File: config.mk
export PLATFORM = asap7
export DESIGN_NAME = instruction_fetch_queue
export DESIGN_NICKNAME = d
export VERILOG_FILES = /design/src/rtl/cpu_pkg.sv /design/src/rtl/fetch_fifo.sv /design/src/rtl/instruction_fetch_queue.sv
export SDC_FILE = /design/constraint.sdc
export NUM_CORES = 1
export LEC_CHECK = 0
export ABC_AREA = 1
export ABC_CLOCK_PERIOD_IN_PS = 770
export BUFFER_PORTS_ARGS = -buffer_cell BUFx2_ASAP7_75t_R
export CORE_MARGIN = 2.5
export CORE_UTILIZATION = 57
export CORNER = TC
export DETAILED_ROUTE_END_ITERATION = 16
export PLACE_DENSITY = 0.79
export SLEW_MARGIN = 20
export SYNTH_ARGS = -nofsm -noshare
export SYNTH_HDL_FRONTEND = slang
export SYNTH_SLANG_ARGS = --single-unit
File: constraint.sdc
# times in ps, capacitances in fF
create_clock -name clk -period 770 [get_ports clk]
set_clock_uncertainty 15 [all_clocks]
set_input_delay 154 -clock clk [delete_from_list [all_inputs] [get_ports clk]]
set_output_delay 154 -clock clk [all_outputs]
set_load 1 [all_outputs]
File: src/rtl/cpu_pkg.sv
// Shared core definitions: instruction constants, FIFO occupancy states and the
// compressed-instruction test used by fetch and decode.
package cpu_pkg;

    localparam int ILEN = 32;
    localparam logic [ILEN-1:0] INSTR_NOP = 32'h00000013;

    typedef enum logic [1:0] {
        FIFO_EMPTY   = 2'd0,
        FIFO_PARTIAL = 2'd1,
        FIFO_FULL    = 2'd2
    } fifo_state_e;

    // An all-zero word is the canonical illegal instruction, so it is never compact.
    function automatic logic is_compact(input logic [ILEN-1:0] instr);
        return (instr != '0) && (instr[1:0] != 2'b11);
    endfunction

endpackage

File: src/rtl/fetch_fifo.sv
// Register-array FIFO with push, pop and flush; reports occupancy as a count and
// as an EMPTY/PARTIAL/FULL state. The head reads as zero when empty.
module fetch_fifo
    import cpu_pkg::*;
#(
    parameter int WIDTH = 8,
    parameter int DEPTH = 4,
    localparam int AW = $clog2(DEPTH),
    localparam int CW = AW + 1
) (
    input  logic             clk,
    input  logic             rst,
    input  logic             push_i,
    input  logic             pop_i,
    input  logic             flush_i,
    input  logic [WIDTH-1:0] wdata_i,
    output logic [WIDTH-1:0] rdata_o,
    output logic [CW-1:0]    count_o,
    output fifo_state_e      state_o
);

    localparam logic [CW-1:0] FULL_CNT = CW'(DEPTH);

    logic [WIDTH-1:0] mem_q [DEPTH];
    logic [AW-1:0]    rd_ptr_q, rd_ptr_d;
    logic [AW-1:0]    wr_ptr_q, wr_ptr_d;
    logic [CW-1:0]    count_q, count_d;
    logic             push_ok, pop_ok;

    always_comb begin
        push_ok  = push_i & ~flush_i & (count_q != FULL_CNT);
        pop_ok   = pop_i & ~flush_i & (count_q != '0);
        rd_ptr_d = rd_ptr_q;
        wr_ptr_d = wr_ptr_q;
        count_d  = count_q;
        if (flush_i) begin
            rd_ptr_d = '0;
            wr_ptr_d = '0;
            count_d  = '0;
        end else begin
            if (push_ok) wr_ptr_d = wr_ptr_q + AW'(1);
            if (pop_ok)  rd_ptr_d = rd_ptr_q + AW'(1);
            case ({push_ok, pop_ok})
                2'b10:   count_d = count_q + CW'(1);
                2'b01:   count_d = count_q - CW'(1);
                default: count_d = count_q;
            endcase
        end
    end

    always_ff @(posedge clk or posedge rst) begin
        if (rst) begin
            rd_ptr_q <= '0;
            wr_ptr_q <= '0;
            count_q  <= '0;
        end else begin
            rd_ptr_q <= rd_ptr_d;
            wr_ptr_q <= wr_ptr_d;
            count_q  <= count_d;
        end
    end

    // Storage is not reset; count gates every read, so stale entries are never visible.
    always_ff @(posedge clk) begin
        if (push_ok) mem_q[wr_ptr_q] <= wdata_i;
    end

    always_comb begin
        rdata_o = (count_q != '0) ? mem_q[rd_ptr_q] : '0;
        count_o = count_q;
        if (count_q == '0)           state_o = FIFO_EMPTY;
        else if (count_q == FULL_CNT) state_o = FIFO_FULL;
        else                          state_o = FIFO_PARTIAL;
    end

endmodule

File: src/rtl/instruction_fetch_queue.sv
// Fetch front-end: owns the fetch PC, issues same-cycle instruction reads and
// buffers {pc, instr, compact} entries for decode. Redirect flushes and retargets.
module instruction_fetch_queue
    import cpu_pkg::*;
#(
    parameter int              XLEN          = 32,
    parameter int              DEPTH         = 4,
    parameter logic [XLEN-1:0] RESET_PC      = '0,
    parameter bit              COMPRESSED_EN = 1'b1
) (
    input  logic                   clk,
    input  logic                   rst,
    output logic                   imem_req,
    output logic [XLEN-1:0]        imem_addr,
    input  logic [ILEN-1:0]        imem_data,
    input  logic                   imem_success,
    input  logic                   redirect,
    input  logic [XLEN-1:0]        redirect_target,
    input  logic                   deq_ready,
    output logic                   deq_valid,
    output logic [ILEN-1:0]        deq_instr,
    output logic [XLEN-1:0]        deq_pc,
    output logic                   deq_compact,
    output logic [$clog2(DEPTH):0] count
);

    localparam int EW = XLEN + ILEN + 1;

    logic [XLEN-1:0] fetch_pc_q, fetch_pc_d;
    logic            push, pop, compact;
    logic [EW-1:0]   head;
    fifo_state_e     fifo_state;

    // Redirect outranks everything: it blocks the request, hides the head and retargets.
    always_comb begin
        imem_req   = ~rst & ~redirect & (fifo_state != FIFO_FULL);
        imem_addr  = fetch_pc_q;
        compact    = COMPRESSED_EN & is_compact(imem_data);
        push       = imem_req & imem_success;
        deq_valid  = (fifo_state != FIFO_EMPTY) & ~redirect;
        pop        = deq_valid & deq_ready;
        fetch_pc_d = fetch_pc_q;
        if (redirect) begin
            fetch_pc_d = {redirect_target[XLEN-1:1], 1'b0};
        end else if (push) begin
            fetch_pc_d = fetch_pc_q + (compact ? XLEN'(2) : XLEN'(4));
        end
    end

    always_ff @(posedge clk or posedge rst) begin
        if (rst) fetch_pc_q <= RESET_PC;
        else     fetch_pc_q <= fetch_pc_d;
    end

    fetch_fifo #(
        .WIDTH (EW),
        .DEPTH (DEPTH)
    ) u_fifo (
        .clk     (clk),
        .rst     (rst),
        .push_i  (push),
        .pop_i   (pop),
        .flush_i (redirect),
        .wdata_i ({fetch_pc_q, imem_data, compact}),
        .rdata_o (head),
        .count_o (count),
        .state_o (fifo_state)
    );

    assign {deq_pc, deq_instr, deq_compact} = head;

endmodule

==> impl_metrics.toml, run 1 <==
[drt]
routedWlPerCell_um = 2.331
drt-m2-wl_mm = 1.573
m4_wirelength_um = 595
routed-via-count = 13861
postRouteWirelength_mm = 4.280
detailroute.wirelength.m3_mm = 1.968
drt-vias-per-instance = 7.550
detail_route.first_pass.iterations = 4
drcViolationCount = 0
dr.first_iter.drc_count = 293
detail-route-antenna-nets = 0

[critical_path]
timing.setup.critical_path_class = "reg -> out"
cp_required_ps = 601
timing.critical_path.fanout_max = 74
critPathArrivalTime_ps = 458
worst_r2r_path_depth = 10
start_kind = "flop"
cp_bufs_invs = 3
endpoint = "deq_instr[23]"
crit_top_cell = "AO21x1"
ff2ff_setup_slack_ps = 310
reg2reg_from = "u_fifo.count_o[0]"
end_kind = "output pin"
crit_start = "u_fifo.rd_ptr_q[0]"
worst_path_dominant_cell_family = "buffers and inverters"
endpoint_of_the_most_critical_register_to_register_path = "u_fifo.mem_q[2][11]"
timing.critical_path.slowest_cell_delay_ps = 69
crit_chain = "INVx3 -> BUFx6f -> AO21x1 -> AO21x1 -> AOI21x1 -> BUFx2"
timing.critical_path.slowest_stage_cell = "DFFASRHQNx1"
cp.depth = 6

[logic_synthesis]
postSynthRegisterBits = 294
yosysSeqAreaShare = 0.4461
fraction_of_synthesized_cell_area_in_xor_and_xnor_cells = 0.009860
synth.lib_cells_used.distinct = 34
post_synth_instance_area_um2 = 199.6
synthesis.instances = 1531
synth_compound_area_frac = 0.3151
synthAdderAreaFrac = 0
ys.warnings.count = 1
synth_area_per_cell_um2 = 0.1304
combinational_family_with_the_most_area_after_synthesis = "compound AO/OA/AOI/OAI gates"
synth_simple_gate_area_frac = 0.1714

[floorplan]
rows = 68
floorplan.initialDensity = 0.5836
floorplan.die_area_um2 = 562.4
core-area_um2 = 342.0
ioPinCount = 171
chipWidth_um = 23.71
die_h_um = 23.71

[sta]
finalMaxSlewViolations = 0
final.min_clock_period_ps = 626.7
setup_viol = 0
fin_crit_sh = 0.8140
tightestPinTransition_ps = 221.5
setup_ws_post_layout_ps = 143.3
fin_worst_hold_slack_ps = 53.86
rsz0062_at_grt = "no"
timing.slew.headroom = 0.3078
final_hold_viol_count = 0
fin_setup_tns_ps = 0
fmax_mhz = 1596

[layout]
syn2layout_area_growth_pct = 10.64
post_route_cells_drive_above_1_share = 0.1776
antenna-diode-count = 0
storage_element_area_um2 = 89.05
final_core_utilization = 0.6457
finalNetCount = 1745
layout.filler_cells = 1824
multi_input_comb_area_um2 = 99.10

[global_route]
pin_count_of_the_biggest_net_entering_global_routing = 130
grt_pass1_wl_mm = 6.655
via_count_of_the_first_global_routing_pass = 12674
gr-total-overflow = 0
grt.total_usage = 0.08963

[cts]
cell_chosen_for_the_clock_root = "BUFx4"
max-clock-path-buffers = 3
post_cts_resized = 0
clk-insertion-delay-late_ps = 93
numCtsBuffers = 36
tritoncts_num_sinks = 294
post_cts_hold_buffer_count = 0
cts-htree-levels = 2
clkSlewWorstSetupHoldPaths_ps = 16
cts_tree = "done"
cts_setup_buffers = 0

[pwr]
p_per_area_mw_per_mm2 = 8299
totalPowerFinal_mw = 1.833
ir_drop_mv = 2.696
total_leakage_power_nw = 177.5

[placed_design]
gpl.final_weighted_congestion = 0.5298
dp_slack_ps = 254.7
dpl.hpwl_mm = 2.697
buffer_ports.inserted = 167

[run]
max_cap_violations = 0

[run_status]
status = "finished clean"

[worst_hold_path]
hold_path.startpoint = "u_fifo.mem_q[3][0]"
worst_hold_path_type = "reg -> reg"
## worst min path at each step
| stage | endpoint | slack, ps | cells past startpoint |
|---|---|---|---|
| floorplan | u_fifo.mem_q[0][0] | 52 | 2 |
| global placement | u_fifo.mem_q[1][0] | 54 | 2 |
| detailed placement | u_fifo.mem_q[0][0] | 53 | 2 |
| CTS | u_fifo.mem_q[0][0] | 54 | 2 |
| global route | u_fifo.mem_q[3][0] | 56 | 2 |
| finish | u_fifo.mem_q[3][0] | 54 | 2 |
## kinds of logic after synthesis
logic type / Yosys count
AO/OA/AOI/OAI: 667
XOR/XNOR: 12
buffers and inverters: 175
flip-flops: 294
other: 2
AND/OR/NAND/NOR: 381
## through the flow
stage                     instances  area [µm²]
final                          1836       220.9
after global routing           1836       220.9
after CTS                      1833       219.6
after detailed placement       1771       210.6
after global placement         1771       210.6
after floorplan                1569       201.3
## worst min-delay path, stage by stage (launching register included)
cell and delay [ps]:
DFFHQNx1 51, INVx1 9, OA21x2 23
## cell usage in the layout, fill, tap and decap left out, types with 3 or more instances in the layout
cell type    synthesis  routed
INVx1               50      48
BUFx3                7       9
BUFx8                0      32
XOR2x2               9       9
DFFASRHQNx1         38      38
OA21x2               8       8
AOI22x1             16      16
BUFx4f               2      10
AO221x1              3       3
AND5x1               3       3
AO22x1              11      11
AND3x1              15      15
AO21x1             530     530
NAND2x2              3       3
INVx3                1       4
XOR2x1               3       3
AOI21x1             66      66
INVx2                7       8
DFFHQNx1           256     256
BUFx2              108     177
NAND3x1              4       4
OAI21x1             29      29
BUFx24               0       4
NOR2x2               4       4
TIEHIx1              1      38
BUFx6f               0       7
AND4x1               3       3
BUFx4                0       5
NOR2x1             296     296
AND2x2              16      16
NAND2x1             31      31
## synthesized netlist by cell type (all sizes together)
cell	instances	share of area
AOI22	16	0.012
AO221	3	0.0022
AO32	2	0.0012
NAND2	34	0.016
OR2	1	0.00044
AND2	16	0.0070
NOR2	300	0.13
AO21	532	0.23
OR3	2	0.00088
AND5	3	0.0018
XOR2	12	0.0099
AOI21	66	0.039
TIELO	1	0.00022
DFFASRHQN	38	0.072
BUF	117	0.044
INV	58	0.013
TIEHI	1	0.00022
OA21	8	0.0041
OAI21	29	0.017
NAND3	4	0.0032
AND3	15	0.0066
AO22	11	0.0072
OR4	2	0.0010
AND4	4	0.0021
DFFHQN	256	0.37
## registers in the layout, indices dropped and copies added, names as in the netlist
register and cells:
u_fifo.mem_q 256, imem_addr 31, u_fifo.count_o 3, u_fifo.rd_ptr_q 2, u_fifo.wr_ptr_q 2
## per-layer routing
metal / track usage / part of all wire / vias up
M3: 0.1768 / 0.46 / 900
M6: 0 / 0 / 0
M4: 0.03664 / 0.14 / 128
M1: - / - / 5430
M2: 0.2040 / 0.37 / 7403
M5: 0.01952 / 0.033 / 0
M7: 0 / 0 / -
## layout make-up
cell class                 count  share of cell area
multi-input combinational   1060              0.4487
sequential                   294              0.4032
timing repair buffer         186             0.06925
clock buffer                  60             0.04007
tap                          136             0.01796
inverter                      58             0.01228
tie                           40            0.007921
clock inverter                 2           0.0006601
## report_power, final
part	internal, mW	switching [mW]
combinational	0.381	0.364
clock	0.213	0.159
sequential	0.637	0.0793
(Power assumes the default switching activity.)
==> run 2: changes to the inputs <==
- ABC_AREA: 1 -> 0
- ABC_CLOCK_PERIOD_IN_PS: 770 -> 515
- CORE_UTILIZATION: 57 -> 54
- clock period: 770 -> 515 ps (I/O delays scaled with it)
==> run 2 against run 1 <==
Cell area is 3.6% higher. Final cell count up 5.9%. Clock power is 42% higher. Register-to-register slack lost 270 ps. Core utilization down 3.4 points. Die area up 7.2%. Non-clock buffer count is 12 higher. Wire length rose by 10%. Largest power group is now sequential cells.
==> impl_metrics.toml, run 2 <==
[pwr]
ir_drop_mv = 2.765
p_per_area_mw_per_mm2 = 9215
total_leakage_power_nw = 206.2

[critical_path]
timing.critical_path.slowest_cell_delay_ps = 68
end_kind = "output pin"
critPathArrivalTime_ps = 385
ff2ff_setup_slack_ps = 41
crit_chain = "BUFx3 -> BUFx24 -> OA211x2 -> OA21x2 -> BUFx2"
cp_bufs_invs = 3
timing.critical_path.fanout_max = 67
cp_required_ps = 397
timing.critical_path.slowest_stage_cell = "OA211x2"
start_kind = "flop"
timing.setup.critical_path_class = "reg -> out"
worst_path_dominant_cell_family = "compound AO/OA/AOI/OAI gates"

[cts]
cts_tree = "done"
numCtsBuffers = 37
cell_chosen_for_the_clock_root = "BUFx4"
max-clock-path-buffers = 3
post_cts_hold_buffer_count = 0
clk-insertion-delay-late_ps = 100
cts-htree-levels = 2
clkSlewWorstSetupHoldPaths_ps = 15
tritoncts_num_sinks = 294

[layout]
final_core_utilization = 0.6120
flip_flop_count_of_the_largest_register_all_copies_and_words_added = 256
layout.cells.most_common_list = "256 x DFFHQNx1, 227 x NAND2x1, 191 x OA21x2, 186 x BUFx2, 175 x AO21x1"
post-route-cell-area_um2 = 228.7
syn2layout_area_growth_pct = 10.75
finalNetCount = 1849
antenna-diode-count = 0
most_frequent_standard_cell_in_the_layout_excluding_fill_and_tap_cells = "DFFHQNx1"
registers.top_by_ff_count = "u_fifo.mem_q"
post_route_cells_drive_above_1_share = 0.3949

[sta]
final_hold_viol_count = 0
fin_crit_sh = 0.9770
tightestPinTransition_ps = 225.0
fin_worst_hold_slack_ps = 11.19
rsz0062_at_grt = "no"
final.min_clock_period_ps = 503.2
fin_setup_tns_ps = 0
setup_ws_post_layout_ps = 11.83
timing.slew.headroom = 0.2970
setup_viol = 0
fmax_mhz = 1987
finalMaxSlewViolations = 0

[floorplan]
ioPinCount = 171
chipWidth_um = 24.56
rows = 71
floorplan.die_area_um2 = 602.9
floorplan.initialDensity = 0.5526
core-area_um2 = 373.7
die_h_um = 24.56

[drt]
dr.first_iter.drc_count = 336
detail-route-antenna-nets = 0
drt-vias-per-instance = 7.670
postRouteWirelength_mm = 4.712
routedWlPerCell_um = 2.423
routed-via-count = 14919
drcViolationCount = 0
detail_route.first_pass.iterations = 4

[logic_synthesis]
synthesis.instances = 1640
postSynthRegisterBits = 294
synth_top_cells_by_count = "258 x NAND2x1, 256 x DFFHQNx1, 191 x OA21x2, 175 x AO21x1, 174 x INVx1"
async_flop_share = 0.1293
yosysTopAreaCellShare = 0.3615
ys_top_cells_by_area = "DFFHQNx1 36%, NAND2x1 11%, OA21x2 9.4%"
synth.lib_cells_used.distinct = 30
synthMostInstantiatedCell = "NAND2x1"
post_synth_instance_area_um2 = 206.5
synth_area_per_cell_um2 = 0.1259
ys.warnings.count = 1
synthDominantAreaCellType = "DFFHQNx1"
yosysSeqAreaShare = 0.4312
dominantRegCellSynth = "DFFHQNx1"

[placed_design]
gpl.final_weighted_congestion = 0.5381
dpl.hpwl_mm = 3.012
dp_slack_ps = 40.14
buffer_ports.inserted = 167
placedInstanceArea_um2 = 217.9

[global_route]
via_count_of_the_first_global_routing_pass = 13082
grt.total_usage = 0.08977
gr-total-overflow = 0
pin_count_of_the_biggest_net_entering_global_routing = 135
grt_pass1_wl_mm = 7.078

[run]
max_cap_violations = 0

[worst_hold_path]
worst_hold_path_type = "in -> reg"

[run_status]
status = "finished clean"
==> run 2: changes by cell type after synthesis, moves of 25 or more <==
cell     change
AO21x1     -355
OAI21x1     -25
OA211x2    +136
NAND2x1    +227
OA21x2     +183
AOI21x1     -64
AND2x2      +59
BUFx2       +25
INVx1      +124
NOR2x1     -217
==> run 2: cells by family (layout without fill, tap and decap cells) <==
logic type / Yosys count / after routing / synth area share
xor+xnor: 3 / 3 / 0.002330
flops: 294 / 294 / 0.4312
compound gates: 537 / 537 / 0.2670
simple gates: 495 / 495 / 0.2142
buf+inv: 309 / 434 / 0.08479
other cells: 2 / 40 / 0.0004236
==> run 2: power by group <==
| group | switching, mW | internal (mW) |
|---|---|---|
| Combinational | 0.302 | 0.360 |
| Clock | 0.237 | 0.291 |
| Sequential | 0.0784 | 0.839 |
==> run 2: final timing paths <==
check,startpoint,to,cells past startpoint
hold reg to reg,u_fifo.mem_q[1][21],u_fifo.mem_q[1][21],2
setup / recovery,u_fifo.rd_ptr_q[0],deq_instr[10],5
hold / removal,redirect_target[5],imem_addr[5],2
min in group asynchronous,rst,imem_addr[15],3
max in group asynchronous,rst,u_fifo.wr_ptr_q[1],3
setup reg to reg,imem_addr[10],imem_addr[30],7
==> run 2: layout make-up <==
cell class / count / area, µm²
clock inverters: 2 / 0.1458
well taps: 142 / 4.141
fillers: 1917 / 145.0
repair buffers: 198 / 16.07
tie cells: 40 / 1.750
flip-flops and latches: 294 / 89.05
inverters: 174 / 7.640
clock buffers: 60 / 8.223
multi-input cells: 1035 / 101.7
==> run 2: metrics by stage <==
step | power, mW | cells
2_1_floorplan | 1.426 | 1678
3_3_place_gp | 1.572 | 1879
3_5_place_dp | 1.576 | 1879
4_1_cts | 2.091 | 1941
5_1_grt | 2.176 | 1945
6_report | 2.108 | 1945
==> run 2: what timing repair did <==
action	in CTS	in global routing
cloned	0	1
setup buffers	0	3
setup endpoints to repair	6	48
pin swaps	0	31
resized for setup	1	33
==> run 2: metal layers <==
layer  routed length, µm  up-vias  global-route usage
M5                   259        2             0.03385
M2                  1682     8089              0.1989
M4                   613      157             0.03761
M1                     -     5707                   -
M7                     0        -                   0
M6                     0        2                   0
M3                  2157      962              0.1699
==> run 2: worst reg2reg max path, stage delays in order (launching register included) <==
cell	delay, ps
DFFASRHQNx1	72
OR5x1	71
OR5x1	72
OR4x1	60
OR4x2	64
NOR3x1	36
AND5x1	48
OR3x1	18
==> run 3: changes to the inputs <==
- CTS_BUF_LIST: unset -> BUFx8_ASAP7_75t_R BUFx16f_ASAP7_75t_R
==> run 3 against run 2 <==
The flow now finishes with violations (max-slew violations, negative setup slack). Sequential share of layout area up 0.46 points. First-iteration DRC count up 17%. Setup slack worse by 66 ps. Final cell count down 0.21%.
==> impl_metrics.toml, run 3 (same netlist as run 2, synthesis figures left out) <==
[run_status]
status = "finished with violations"
failing_checks = "max-slew violations, negative setup slack"

[layout]
storage_element_area_um2 = 89.05
layout.filler_cells = 1935
antenna-diode-count = 0
post_route_cells_drive_above_1_share = 0.3669
multi_input_comb_area_um2 = 99.98
registers.top_by_ff_count = "u_fifo.mem_q"
final_core_utilization = 0.6049
layout.cells.most_common_list = "256 x NAND2x1, 256 x DFFHQNx1, 192 x INVx1, 191 x OA21x2, 175 x AO21x1"
finalNetCount = 1845
syn2layout_area_growth_pct = 9.468
flip_flop_count_of_the_largest_register_all_copies_and_words_added = 256

[pwr]
p_per_area_mw_per_mm2 = 9147
ir_drop_mv = 3.144
totalPowerFinal_mw = 2.068
total_leakage_power_nw = 202.5

[floorplan]
rows = 71
chipWidth_um = 24.56
floorplan.initialDensity = 0.5526
die_h_um = 24.56
ioPinCount = 171
floorplan.die_area_um2 = 602.9
core-area_um2 = 373.7

[cts]
tritoncts_num_sinks = 294
clk-insertion-delay-late_ps = 83
cell_chosen_for_the_clock_root = "BUFx8"
cts_setup_buffers = 0
numCtsBuffers = 37
cts-htree-levels = 2
clkSlewWorstSetupHoldPaths_ps = 14
max-clock-path-buffers = 3
cts_tree = "done"

[drt]
postRouteWirelength_mm = 4.666
routedWlPerCell_um = 2.404
routed-via-count = 14883
dr.first_iter.drc_count = 394
detail-route-antenna-nets = 0
drcViolationCount = 0
drt-vias-per-instance = 7.668
detail_route.first_pass.iterations = 4

[global_route]
pin_count_of_the_biggest_net_entering_global_routing = 135
grt-busiest-layer = "M2"
grt.m4_usage = 0.03761
via_count_of_the_first_global_routing_pass = 13095
m3_demand_to_capacity_share_in_global_routing = 0.1702
gr-total-overflow = 0
grtUsagem2 = 0.1986
grt_pass1_wl_mm = 7.079
grt.total_usage = 0.08971

[sta]
finalMaxSlewViolations = 56
fmax_mhz = 1757
timing.slew.headroom = -0.07653
setup_ws_post_layout_ps = -54.24
rsz0062_at_grt = "no"
final.min_clock_period_ps = 569.2
tightestPinTransition_ps = 344.5
fin_crit_sh = 1.105
setup_viol = 21
final_hold_viol_count = 0

[placed_design]
dpl.hpwl_mm = 3.012
buffer_ports.inserted = 167
dp_slack_ps = 40.14
gpl.final_weighted_congestion = 0.5381

[worst_hold_path]
worst_hold_path_type = "in -> reg"

[critical_path]
critPathArrivalTime_ps = 451
start_kind = "flop"
timing.critical_path.fanout_max = 134
end_kind = "output pin"
cp_required_ps = 397
timing.setup.critical_path_class = "reg -> out"

[run]
max_cap_violations = 0
==> run 3: per-layer routing <==
layer	vias up	wire [µm]
M3	958	2125
M2	8051	1651
M5	4	265
M7	-	0
M6	4	0
M4	167	623
M1	5699	-
==> run 3: power by group <==
group	leakage [nW]	internal, mW	switching [mW]
sequential	63.7	0.839	0.0751
clock	10.2	0.271	0.240
combinational	129	0.350	0.293
==> run 3: what timing repair did <==
item	CTS	global route
hold buffers	0	0
gates resized for setup	0	3
setup endpoints to repair	0	16
==> run 3: layout make-up <==
class                      count  area share
inverter                     174     0.03380
timing repair buffer         194     0.06843
clock buffer                  40     0.03096
tie                           40    0.007739
sequential                   294      0.3939
tap                          142     0.01832
multi-input combinational   1035      0.4422
clock inverter                22    0.004579
==> run 3: worst paths after layout <==
kind                               startpoint                  to  slack (ps)  cells after the start
max                        u_fifo.rd_ptr_q[0]          deq_pc[30]         -54                      5
min                        redirect_target[5]        imem_addr[5]          29                      2
max reg2reg                     imem_addr[10]       imem_addr[30]          43                      7
min reg2reg                u_fifo.mem_q[3][6]  u_fifo.mem_q[3][6]          50                      2
max in group asynchronous                 rst       imem_addr[30]         404                      3
min in group asynchronous                 rst       imem_addr[15]          49                      3
==> run 3: critical path, stage by stage (launching register included) <==
cell and delay (ps):
DFFASRHQNx1 78, BUFx24 45, NAND2x1 55, OA211x2 35, OA21x2 27, BUFx2 21
==> run 3: metrics by stage <==
step / cell area [µm²] / TNS, ps / hold slack (ps) / cells
after global placement: 217.9 / 0 / 49.47 / 1879
after floorplan: 208.2 / 0 / 48.34 / 1678
after global routing: 226.1 / 0 / 21.47 / 1941
after CTS: 225.9 / 0 / 24.69 / 1941
final: 226.1 / -824.7 / 28.70 / 1941
after detailed placement: 217.9 / 0 / 49.54 / 1879
